## config.mk

```make
export PLATFORM = asap7
export DESIGN_NAME = alu_req_driver_flat
export DESIGN_NICKNAME = d
export VERILOG_FILES = /design/src/rtl/alu_req_driver_if.sv /design/src/rtl/alu_req_driver.sv /design/src/flat_wrapper.sv
export SDC_FILE = /design/constraint.sdc
export NUM_CORES = 1
export LEC_CHECK = 0
export ABC_AREA = 1
export ABC_CLOCK_PERIOD_IN_PS = 410
export BUFFER_PORTS_ARGS = -buffer_cell BUFx2_ASAP7_75t_R
export CAP_MARGIN = 20
export CORE_MARGIN = 1
export CORE_UTILIZATION = 40
export CORNER = BC
export DETAILED_ROUTE_END_ITERATION = 16
export PLACE_DENSITY = 0.74
export SYNTH_ARGS = -nofsm -noshare
export SYNTH_HDL_FRONTEND = slang
export SYNTH_SLANG_ARGS = --single-unit
```

## constraint.sdc

```tcl
# times in ps, capacitances in fF
create_clock -name clk -period 410 [get_ports clk]
set_input_delay 102.5 -clock clk [delete_from_list [all_inputs] [get_ports clk]]
set_output_delay 102.5 -clock clk [all_outputs]
set_load 1 [all_outputs]
```

## src/rtl/alu_req_driver_if.sv

```systemverilog
// Bundle of request, ALU-side and response signals for alu_req_driver.
// master is the driver's view; slave is the surrounding environment (requester, ALU, consumer).
interface alu_req_driver_if #(
  parameter int DATA_W     = 8,
  parameter int CTL_W      = 5,
  parameter int RESP_DEPTH = 4
);
  localparam int CW = $clog2(RESP_DEPTH) + 1;

  logic              req_valid;
  logic              req_ready;
  logic [DATA_W-1:0] req_a;
  logic [DATA_W-1:0] req_b;
  logic              req_cin;
  logic [CTL_W-1:0]  req_ctl;
  logic              valid_in;
  logic [DATA_W-1:0] a;
  logic [DATA_W-1:0] b;
  logic              cin;
  logic [CTL_W-1:0]  ctl;
  logic              valid_out;
  logic [DATA_W-1:0] alu;
  logic              carry;
  logic              zero;
  logic              rsp_valid;
  logic              rsp_ready;
  logic [DATA_W-1:0] rsp_alu;
  logic              rsp_carry;
  logic              rsp_zero;
  logic [CW-1:0]     outstanding;
  logic              err_spurious;
  logic              err_timeout;

  modport master (
    input  req_valid, req_a, req_b, req_cin, req_ctl,
    output req_ready,
    output valid_in, a, b, cin, ctl,
    input  valid_out, alu, carry, zero,
    output rsp_valid, rsp_alu, rsp_carry, rsp_zero,
    input  rsp_ready,
    output outstanding, err_spurious, err_timeout
  );

  modport slave (
    output req_valid, req_a, req_b, req_cin, req_ctl,
    input  req_ready,
    input  valid_in, a, b, cin, ctl,
    output valid_out, alu, carry, zero,
    input  rsp_valid, rsp_alu, rsp_carry, rsp_zero,
    output rsp_ready,
    input  outstanding, err_spurious, err_timeout
  );
endinterface

```

## src/rtl/alu_req_driver.sv

```systemverilog
// Initiator for the ALU operand/result interface: credit-limited issue, in-flight tracking,
// FWFT response buffer and sticky spurious/timeout error flags.
module alu_req_driver #(
  parameter int DATA_W     = 8,
  parameter int CTL_W      = 5,
  parameter int RESP_DEPTH = 4,
  parameter int TIMEOUT    = 16
) (
  input logic             clk,
  input logic             reset,
  alu_req_driver_if.master bus
);
  localparam int CW = $clog2(RESP_DEPTH) + 1;
  localparam int PW = $clog2(RESP_DEPTH);
  localparam int TW = $clog2(TIMEOUT + 1);
  localparam logic [CW-1:0] DEPTH_C   = CW'(RESP_DEPTH);
  localparam logic [TW-1:0] TIMEOUT_C = TW'(TIMEOUT);

  typedef struct packed {
    logic [DATA_W-1:0] alu;
    logic              carry;
    logic              zero;
  } rsp_t;

  function automatic logic [TW-1:0] sat_inc(input logic [TW-1:0] v);
    return (v >= TIMEOUT_C) ? TIMEOUT_C : v + TW'(1);
  endfunction

  logic              vin_p1;
  logic [DATA_W-1:0] a_p1;
  logic [DATA_W-1:0] b_p1;
  logic              cin_p1;
  logic [CTL_W-1:0]  ctl_p1;
  logic [CW-1:0]     outstanding_p1;
  logic [CW-1:0]     count_p1;
  logic [PW-1:0]     wr_ptr_p1;
  logic [PW-1:0]     rd_ptr_p1;
  rsp_t              mem_p1 [RESP_DEPTH];
  logic [TW-1:0]     tcnt_p1;
  logic              err_spur_p1;
  logic              err_to_p1;

  logic [CW-1:0] credit_used;
  logic [CW-1:0] outstanding_next;
  logic [CW-1:0] count_next;
  logic [TW-1:0] tcnt_next;
  logic          ready;
  logic          accept;
  logic          capture;
  logic          spurious;
  logic          pop;

  // Stage 0: handshake decisions from registered state and current inputs
  always_comb begin
    credit_used = outstanding_p1 + count_p1;
    ready       = !reset && !err_to_p1 && (credit_used < DEPTH_C);
    accept      = bus.req_valid && ready;
    // An op accepted this edge has not reached the ALU yet, so it cannot own this result.
    capture     = bus.valid_out && (outstanding_p1 != '0);
    spurious    = bus.valid_out && (outstanding_p1 == '0);
    pop         = (count_p1 != '0) && bus.rsp_ready;
    tcnt_next   = ((outstanding_p1 == '0) || capture) ? '0 : sat_inc(tcnt_p1);

    outstanding_next = outstanding_p1;
    case ({accept, capture})
      2'b10:   outstanding_next = outstanding_p1 + CW'(1);
      2'b01:   outstanding_next = outstanding_p1 - CW'(1);
      default: outstanding_next = outstanding_p1;
    endcase

    count_next = count_p1;
    case ({capture, pop})
      2'b10:   count_next = count_p1 + CW'(1);
      2'b01:   count_next = count_p1 - CW'(1);
      default: count_next = count_p1;
    endcase
  end

  // Stage 1: issue registers, credit/FIFO state, timeout and error flags
  always_ff @(posedge clk) begin
    if (reset) begin
      vin_p1         <= 1'b0;
      a_p1           <= '0;
      b_p1           <= '0;
      cin_p1         <= 1'b0;
      ctl_p1         <= '0;
      outstanding_p1 <= '0;
      count_p1       <= '0;
      wr_ptr_p1      <= '0;
      rd_ptr_p1      <= '0;
      tcnt_p1        <= '0;
      err_spur_p1    <= 1'b0;
      err_to_p1      <= 1'b0;
      for (int i = 0; i < RESP_DEPTH; i++) mem_p1[i] <= '0;
    end else begin
      vin_p1 <= accept;
      if (accept) begin
        a_p1   <= bus.req_a;
        b_p1   <= bus.req_b;
        cin_p1 <= bus.req_cin;
        ctl_p1 <= bus.req_ctl;
      end
      outstanding_p1 <= outstanding_next;
      count_p1       <= count_next;
      if (capture) begin
        mem_p1[wr_ptr_p1] <= '{alu: bus.alu, carry: bus.carry, zero: bus.zero};
        wr_ptr_p1         <= wr_ptr_p1 + PW'(1);
      end
      if (pop) rd_ptr_p1 <= rd_ptr_p1 + PW'(1);
      tcnt_p1 <= tcnt_next;
      if (tcnt_next == TIMEOUT_C) err_to_p1 <= 1'b1;
      if (spurious) err_spur_p1 <= 1'b1;
    end
  end

  assign bus.req_ready    = ready;
  assign bus.valid_in     = vin_p1;
  assign bus.a            = a_p1;
  assign bus.b            = b_p1;
  assign bus.cin          = cin_p1;
  assign bus.ctl          = ctl_p1;
  assign bus.rsp_valid    = (count_p1 != '0);
  assign bus.rsp_alu      = mem_p1[rd_ptr_p1].alu;
  assign bus.rsp_carry    = mem_p1[rd_ptr_p1].carry;
  assign bus.rsp_zero     = mem_p1[rd_ptr_p1].zero;
  assign bus.outstanding  = outstanding_p1;
  assign bus.err_spurious = err_spur_p1;
  assign bus.err_timeout  = err_to_p1;
endmodule

```

## src/flat_wrapper.sv

```systemverilog
// flat-port wrapper written by rule: the top's interface ports become plain ports
module alu_req_driver_flat 
#(
  parameter int DATA_W     = 8,
  parameter int CTL_W      = 5,
  parameter int RESP_DEPTH = 4,
  parameter int TIMEOUT    = 16
)
  (clk, reset, bus_req_valid, bus_req_a, bus_req_b, bus_req_cin, bus_req_ctl, bus_req_ready, bus_valid_in, bus_a, bus_b, bus_cin, bus_ctl, bus_valid_out, bus_alu, bus_carry, bus_zero, bus_rsp_valid, bus_rsp_alu, bus_rsp_carry, bus_rsp_zero, bus_rsp_ready, bus_outstanding, bus_err_spurious, bus_err_timeout);
  alu_req_driver_if #(.DATA_W(DATA_W), .CTL_W(CTL_W), .RESP_DEPTH(RESP_DEPTH)) bus_i ();
  input logic clk;
  input logic reset;
  input wire logic [$bits(bus_i.req_valid)-1:0] bus_req_valid;
  input wire logic [$bits(bus_i.req_a)-1:0] bus_req_a;
  input wire logic [$bits(bus_i.req_b)-1:0] bus_req_b;
  input wire logic [$bits(bus_i.req_cin)-1:0] bus_req_cin;
  input wire logic [$bits(bus_i.req_ctl)-1:0] bus_req_ctl;
  output wire logic [$bits(bus_i.req_ready)-1:0] bus_req_ready;
  output wire logic [$bits(bus_i.valid_in)-1:0] bus_valid_in;
  output wire logic [$bits(bus_i.a)-1:0] bus_a;
  output wire logic [$bits(bus_i.b)-1:0] bus_b;
  output wire logic [$bits(bus_i.cin)-1:0] bus_cin;
  output wire logic [$bits(bus_i.ctl)-1:0] bus_ctl;
  input wire logic [$bits(bus_i.valid_out)-1:0] bus_valid_out;
  input wire logic [$bits(bus_i.alu)-1:0] bus_alu;
  input wire logic [$bits(bus_i.carry)-1:0] bus_carry;
  input wire logic [$bits(bus_i.zero)-1:0] bus_zero;
  output wire logic [$bits(bus_i.rsp_valid)-1:0] bus_rsp_valid;
  output wire logic [$bits(bus_i.rsp_alu)-1:0] bus_rsp_alu;
  output wire logic [$bits(bus_i.rsp_carry)-1:0] bus_rsp_carry;
  output wire logic [$bits(bus_i.rsp_zero)-1:0] bus_rsp_zero;
  input wire logic [$bits(bus_i.rsp_ready)-1:0] bus_rsp_ready;
  output wire logic [$bits(bus_i.outstanding)-1:0] bus_outstanding;
  output wire logic [$bits(bus_i.err_spurious)-1:0] bus_err_spurious;
  output wire logic [$bits(bus_i.err_timeout)-1:0] bus_err_timeout;
  assign bus_i.req_valid = bus_req_valid;
  assign bus_i.req_a = bus_req_a;
  assign bus_i.req_b = bus_req_b;
  assign bus_i.req_cin = bus_req_cin;
  assign bus_i.req_ctl = bus_req_ctl;
  assign bus_req_ready = bus_i.req_ready;
  assign bus_valid_in = bus_i.valid_in;
  assign bus_a = bus_i.a;
  assign bus_b = bus_i.b;
  assign bus_cin = bus_i.cin;
  assign bus_ctl = bus_i.ctl;
  assign bus_i.valid_out = bus_valid_out;
  assign bus_i.alu = bus_alu;
  assign bus_i.carry = bus_carry;
  assign bus_i.zero = bus_zero;
  assign bus_rsp_valid = bus_i.rsp_valid;
  assign bus_rsp_alu = bus_i.rsp_alu;
  assign bus_rsp_carry = bus_i.rsp_carry;
  assign bus_rsp_zero = bus_i.rsp_zero;
  assign bus_i.rsp_ready = bus_rsp_ready;
  assign bus_outstanding = bus_i.outstanding;
  assign bus_err_spurious = bus_i.err_spurious;
  assign bus_err_timeout = bus_i.err_timeout;
  alu_req_driver #(.DATA_W(DATA_W), .CTL_W(CTL_W), .RESP_DEPTH(RESP_DEPTH), .TIMEOUT(TIMEOUT)) u_core (.clk(clk), .reset(reset), .bus(bus_i));
endmodule
```

### Word-level counts from Yosys, hierarchy flattened

Memories as Yosys holds them, arrays and structs flattened. A register that Yosys moved wholly into a read port is not among the register bits.
Cells that the tools add are included.

* memory bits (read-only): 0
* bits in registers: 40
* input port bits: 37
* output and inout bits: 40
* logic and storage cells: 57
* bits in writable memories: 40
* bits in latches: 0
* memories kept: 1

Memories
* u_core.mem_p1: depth 4, bits a word 10, rd ports 1, clocked after Yosys merged registers in 1, wr ports 4, line alu_req_driver.sv:38 `rsp_t mem_p1 [RESP_DEPTH];`

* order comparisons: 2
* divide/modulo/power cells: 0
* multiply operators: 0
* add/subtract/negate cells: 8
* reduce and logical (&&, ||, !) cells: 15
* mux-type cells: 14
* shift operators: 0
* eq/ne operators: 5
* bitwise operators: 0

Operators with widths (count)
* one-hot mux 3 bit (2 select lines): 2
* two-way mux 10 bit: 1
* two-way mux 5 bit: 2
* OR reduction 10 bit: 1
* adder 3 x 1 -> 3 bit (second input constant): 2
* logical AND 1 bit: 6
* two-way mux 1 bit: 6
* two-way mux 2 bit: 3
* nonzero test 3 bit: 2
* subtractor 3 x 1 -> 3 bit (second input constant): 2
* adder 5 x 1 -> 5 bit (second input constant): 1
* == test 5 bit (second input constant): 1
* greater-or-equal comparator 5 bit (second input constant): 1
* adder 2 x 1 -> 2 bit (second input constant): 2
* == test 2 x 1 -> 1 bit (second input constant): 2
* == test 2 bit (second input constant): 2
* nonzero test 2 bit: 2
* adder 3 bit: 1
* zero test 3 bit: 1
* less-than comparator 3 bit (second input constant): 1
* zero test 1 bit: 2
* logical OR 1 bit: 1

### Depth between registers and ports, before layout

Gate-level depths: netlist of the first run.

* depth after elaboration: 7
* gate-level depth with buffers: 11

### Least setup slack after synthesis of the first run

Ideal clock, no wire load.

* path type: input-to-output
* start point: input reset
* end point: output bus_req_ready
* cell stages on the path: 4
* data required time: 307.5 ps
* data arrival time: 163.7 ps
* path slack: 143.8 ps
* cell sequence: INVx1 -> NAND2x1 -> AOI21x1 -> AND2x2

* longest elaborated chain between the ends: 3

RTL lines
* start, declared: line flat_wrapper.sv:12 `input logic reset;`
* zero test 1 bit: line alu_req_driver.sv:56 `ready = !reset && !err_to_p1 && (credit_used < DEPTH_C);`
* logical AND 1 bit (2 in a row): line alu_req_driver.sv:56
* end, declared: line flat_wrapper.sv:18 `output wire logic [$bits(bus_i.req_ready)-1:0] bus_req_ready;`

Every way passes these cells.

==> out/metrics.yaml, run 1 <==
synthesis.area_per_instance_sq_um: 0.132
critical_path.reg2reg.startpoint: "u_core.bus.outstanding[1]"
totalNegativeSetupSlack_ps: 0
max_freq_ghz: 2.96
max-cap-violations: 0
last_weighted_congestion_value_of_the_routability_driven_placer: 0.547
status: "completed"
detailedRoute.firstIterationViolations: 46
grt_usage_pct: 6.65
worst_ep_arrival_time_ps: 236
clock-sinks: 82
p_total_w: 0.00110
ff2ff_path_depth: 8
drt-m2-wl_um: 378
die_width_um: 13.6
timing_hold_violations_final: 0
final_min_period_over_clock_period_pct: 82.5
postRouteWirelength_um: 972
antennaDiodeCount: 0
timing.critical_path.mode_cell: "AO21x1"
worst_pin_slew_ps: 105
syn-cell-area_sq_um: 53.8
critical_path_required_ps: 308
globalRoute.totalOverflow: 0
vias_per_cell: 6.26
timing.critical_path.slowest_stage_cell: "INVx1"
avgRoutedWirePerCell_um: 1.72
class_of_the_most_critical_setup_path: "register to output port"
synth_async_sr_flop_share_pct: 0
relSlewSlack_pct: 67.3
cts_max_level: 3
design.die.area_sq_um: 185
clock_latency_at_the_later_pin_of_the_worst_skew_pair_ps: 48
clock_tree_from_tritoncts: "done"
m4_wl_um: 89
comb_power_share_pct: 38.3
endpoint: "bus_rsp_alu[3]"
setup_violating_endpoint_count_in_the_final_report: 0
critical_path.max_stage_delay_ps: 51
grt_pass1_wl_mm: 1.56
fillers: 661
worstPathMaxFanout: 21
critical_path_startpoint_category: "register"
syn_inst: 407
placement_rows: 42
synth_cell_types: 32
grt_pass1_vias: 3498
layout_min_cycle_time_ps: 338
cts.repair_timing.setup_buffer_count: 0
reg2reg_setup_slack_ps: 165
power_switching_share_pct: 33.6
critPathCaptureType: "output port"
cp_cell_sequence: "BUFx3, INVx1, AO21x1, AO21x1, NAND2x1, BUFx2"
pwr_density_cell_nw_per_um2: 17600
synthFlopType: "DFFHQNx1"
power.internal_w: 0.000727
maxSlewViolCount: 0
cts_made_buffers: 9
sequential_share_of_power_pct: 39.8
pwr-share-clk_pct: 21.9
share_of_cells_above_drive_strength_1_pct: 39.5
yosys_warnings: 1
unrepaired_setup_endpoints_after_global_routing: "false"
wl_m3_um: 462
dr_total_vias: 3536
post_cts_resized: 0
finalNetCount: 513
p_leak_nw: 37.2
final.setup_skew_ps: 3.09
timing.rr.end: "u_core.bus.outstanding[1]"
fp.dieH_um: 13.6
worst_hold_path_type: "register to register"
synth.yosys.seq_area_share_pct: 44.4
port-buffer-count: 76
drc: 0
power.net_switching_w: 0.000368
initial_core_util_pct: 41.1
clk_pin_slew_worst_paths_ps: 19
grt_max_degree: 35
synth.net_count: 444
fin_util_pct: 47.5
place_hpwl_um: 688
detailedRoute.firstPassIterationCount: 3
yosys_register_bits: 82
placeableCoreArea_sq_um: 131
holdBufCountCts: 0
ctsLongestPathBuffers: 2
area_growth_pct: 15.6
peakVddDrop_mv: 3.38
clk_root_buffer_cell: "BUFx4"
ios: 77
detail-route-antenna-nets: 0
## worst max-delay path, delay by kind of cell, from the launching register on
family / cells / cell delay, ps
AO/OA/AOI/OAI: 2 / 47
buffers and inverters: 3 / 91
AND/OR/NAND/NOR: 1 / 8
flip-flops: 1 / 37
## stage by stage
stage | setup WS (ps) | instances | area [sq um] | hold WS (ps)
2_1_floorplan | 144 | 407 | 53.8 | 41.9
3_3_place_gp | 100 | 549 | 60.0 | 43.1
3_5_place_dp | 98.8 | 549 | 60.0 | 43.5
4_1_cts | 71.1 | 565 | 62.2 | 42.6
5_1_grt | 60.7 | 565 | 62.2 | 42.8
6_report | 71.8 | 565 | 62.2 | 42.2
## kinds of logic (layout without fill, tap and decap cells)
group | count (synthesis) | in the layout | synth area share (%)
simple gates | 65 | 65 | 13.6
xor+xnor | 4 | 4 | 1.22
flops | 82 | 82 | 44.4
compound gates | 148 | 148 | 29.7
buf+inv | 108 | 182 | 11.0
## power groups by stage
stage          combinational (W)  sequential, W  clock [W]
3_5_place_dp            0.000421       0.000449          0
3_3_place_gp            0.000419       0.000448          0
2_1_floorplan           0.000369       0.000431          0
4_1_cts                 0.000423       0.000436   0.000243
6_report                0.000419       0.000436   0.000240
5_1_grt                 0.000441       0.000439   0.000251
## synth_stat cells, types with 4 or more instances
cell,instances,share of area [%]
BUFx2,9,1.2
DFFHQNx1,82,44
AO22x2,11,3.0
AO22x1,30,7.3
NOR2x1,12,2.0
NAND2x1,17,2.8
INVx1,85,6.9
AO21x1,46,7.5
AND3x1,7,1.1
BUFx6f,6,1.6
OA21x2,52,9.9
NOR2x2,10,2.7
AOI21x1,4,0.87
## cell usage in the layout, fill, tap and decap left out, types with 7 or more instances in the layout
master     n
BUFx2     76
AO22x1    30
AO21x1    46
DFFHQNx1  82
NAND2x1   17
BUFx4      9
NOR2x1    12
NOR2x2    10
INVx1     85
OA21x2    52
AO22x2    11
AND3x1     7
## routing by layer
metal / global-route usage (%) / up-vias / part of all wire [%]
M1: - / 1462 / -
M2: 13.7 / 1859 / 39
M3: 13.2 / 167 / 48
M4: 3.25 / 48 / 9.2
M5: 2.43 / 0 / 4.3
M6: 0 / 0 / 0
M7: 0 / - / 0
## flip-flops by register name (all words and copies together) (netlist names), named ones only
signal	flops
u_core.mem_p1	40
u_core.bus.a	8
u_core.bus.b	8
u_core.bus.ctl	5
u_core.tcnt_p1	5
u_core.bus.outstanding	3
u_core.count_p1	3
u_core.rd_ptr_p1	2
u_core.wr_ptr_p1	2
u_core.bus.cin	1
u_core.bus.err_spurious	1
u_core.bus.err_timeout	1
u_core.bus.valid_in	1
## worst min path at each step
stage / depth (start not counted) / to / start / slack, ps
after floorplan: 1 / register / u_core.rd_ptr_p1[1] / 42
after global placement: 1 / register / u_core.rd_ptr_p1[1] / 43
after detailed placement: 1 / register / u_core.rd_ptr_p1[1] / 43
after CTS: 1 / register / u_core.rd_ptr_p1[1] / 43
after global routing: 1 / register / u_core.rd_ptr_p1[1] / 43
final: 1 / register / u_core.rd_ptr_p1[1] / 42
## area by class of cell
type	count	area [sq um]	share of cell area, %
sequential	82	23.9	38.5
clock buffer	13	1.94	3.12
multi-input combinational	217	24.0	38.5
timing repair buffer	78	5.72	9.19
tap	84	2.45	3.94
clock inverter	3	0.292	0.469
inverter	88	3.91	6.28
Note: power is estimated with default switching activity, not from simulation.
==> run 2, diff against run 1 <==
- ABC_CLOCK_PERIOD_IN_PS: 410 -> 340
- clock period: 410 -> 340 ps (I/O delays scaled with it)
==> run 2 against run 1 <==
Net effect:
- die area stayed put
- clock power is 7% higher
- combinational power is 21% higher
- first-iteration DRC count is 61% lower
- cell area is 0.19% lower
- clock-buffer cell count is 1 lower
- non-clock buffer count stayed put
- routed wire length is 1.2% lower
- core utilization is 0.089 points lower
- via count is 2.4% lower
- sequential share of layout area is 0.072 points higher
- worst hold slack worse by 2.4 ps
- largest cell class unchanged
==> out/metrics.yaml, run 2 (same netlist as run 1, synthesis figures left out) <==
status: "completed"
vias_per_cell: 6.11
detailedRoute.firstIterationViolations: 18
fillers: 646
cts.repair_timing.setup_buffer_count: 0
layout_common_cells: "INVx1 (85), DFFHQNx1 (82), BUFx2 (77)"
unrepaired_setup_endpoints_after_global_routing: "false"
class_of_the_most_critical_setup_path: "register to output port"
relSlewSlack_pct: 68.7
totalNegativeSetupSlack_ps: 0
max-cap-violations: 0
timing_hold_violations_final: 0
die_width_um: 13.6
peakVddDrop_mv: 4.04
setup_violating_endpoint_count_in_the_final_report: 0
postRouteWirelength_um: 960
critPathCaptureType: "output port"
place_hpwl_um: 691
clock-sinks: 82
avgRoutedWirePerCell_um: 1.70
post_cts_resized: 0
pwr_density_cell_nw_per_um2: 20700
grt_pass1_wl_mm: 1.60
worst_ep_arrival_time_ps: 238
port-buffer-count: 76
clk_root_buffer_cell: "BUFx4"
clock_tree_from_tritoncts: "done"
area_growth_pct: 15.3
clock_latency_at_the_later_pin_of_the_worst_skew_pair_ps: 48
detail-route-antenna-nets: 0
ios: 77
share_of_cells_above_drive_strength_1_pct: 39.5
hold_slack_ps: 39.7
largest_register_ff_count: 40
globalRoute.totalOverflow: 0
max_freq_ghz: 3.10
finalNetCount: 513
grt_pass1_vias: 3525
last_weighted_congestion_value_of_the_routability_driven_placer: 0.552
antennaDiodeCount: 0
cts_made_buffers: 9
timing.critical_path.slowest_stage_cell: "INVx1"
placeableCoreArea_sq_um: 131
detailedRoute.firstPassIterationCount: 3
maxSlewViolCount: 0
clk_pin_slew_worst_paths_ps: 21
p_leak_nw: 36.9
layout_min_cycle_time_ps: 323
worstPathMaxFanout: 21
grt_usage_pct: 6.78
final_min_period_over_clock_period_pct: 95.0
worst_pin_slew_ps: 100
drc: 0
design.die.area_sq_um: 185
cp_cell_sequence: "BUFx3, INVx1, AO21x1, AO21x1, NAND2x1, BUFx2"
top_register: "u_core.mem_p1"
critical_path_required_ps: 255
cts_max_level: 3
dr_total_vias: 3450
holdBufCountCts: 0
ctsLongestPathBuffers: 2
timing.critical_path.mode_cell: "AO21x1"
critical_path.max_stage_delay_ps: 50
fp.dieH_um: 13.6
worst_hold_path_type: "register to register"
reg2reg_setup_slack_ps: 102
critical_path_startpoint_category: "register"
grt_max_degree: 35
initial_core_util_pct: 41.1
layout_commonest_cell: "INVx1"
total_area_of_multi_input_combinational_cells_sq_um: 24.0
placement_rows: 42
area.sequential_sq_um: 23.9
final.setup_skew_ps: 3.18
## run 2: cell types whose count changed in the layout (fill, tap and decap cells not counted)
cell and delta:
BUFx2 +1, CKINVDCx5p33 +1, BUFx12 -2, INVx6 -1
INVx3 +1
## run 2: worst paths after layout
path / from / end / cells after the start
max: register / bus_rsp_zero / 6
min: u_core.rd_ptr_p1[1] / register / 1
max reg2reg: u_core.bus.outstanding[1] / u_core.bus.outstanding[1] / 8
min reg2reg: u_core.rd_ptr_p1[1] / register / 1
## run 2: per-stage QoR
step	power (W)	util, %	setup WS (ps)	area [sq um]	cells
final	0.00129	47.4	16.9	62.1	565
after global routing	0.00133	47.4	5.07	62.1	565
after CTS	0.00130	47.4	16.7	62.1	565
after detailed placement	0.00105	45.7	46.0	60.0	549
after global placement	0.00105	45.7	49.2	60.0	549
after floorplan	0.000964	-	109	53.8	407
## run 2: cell type report
type / instances / area share [%]
Clock buffer: 12 / 2.49
Clock inverter: 4 / 0.916
Inverter: 88 / 6.30
Multi-Input combinational cell: 217 / 38.6
Sequential cell: 82 / 38.5
Tap cell: 84 / 3.95
Timing Repair Buffer: 78 / 9.21
## run 2: report_power, final
part | internal (W) | total, W | leakage (nW) | switching [W]
Sequential | 0.000472 | 0.000525 | 13.4 | 0.0000529
Combinational | 0.000249 | 0.000506 | 21.9 | 0.000257
Clock | 0.000121 | 0.000256 | 1.55 | 0.000135
## run 2: worst max-delay path: cells and delay by family, from the launching register on
family          cells  cell delay, ps
compound gates      2              47
simple gates        1               8
flops               1              38
buf+inv             3              91
## run 2: routing by layer
metal	vias up	wire length [um]	GRT usage (%)
M5	0	40	2.62
M4	48	77	2.72
M7	-	0	0
M2	1794	380	14.3
M1	1462	-	-
M3	146	461	13.5
M6	0	0	0
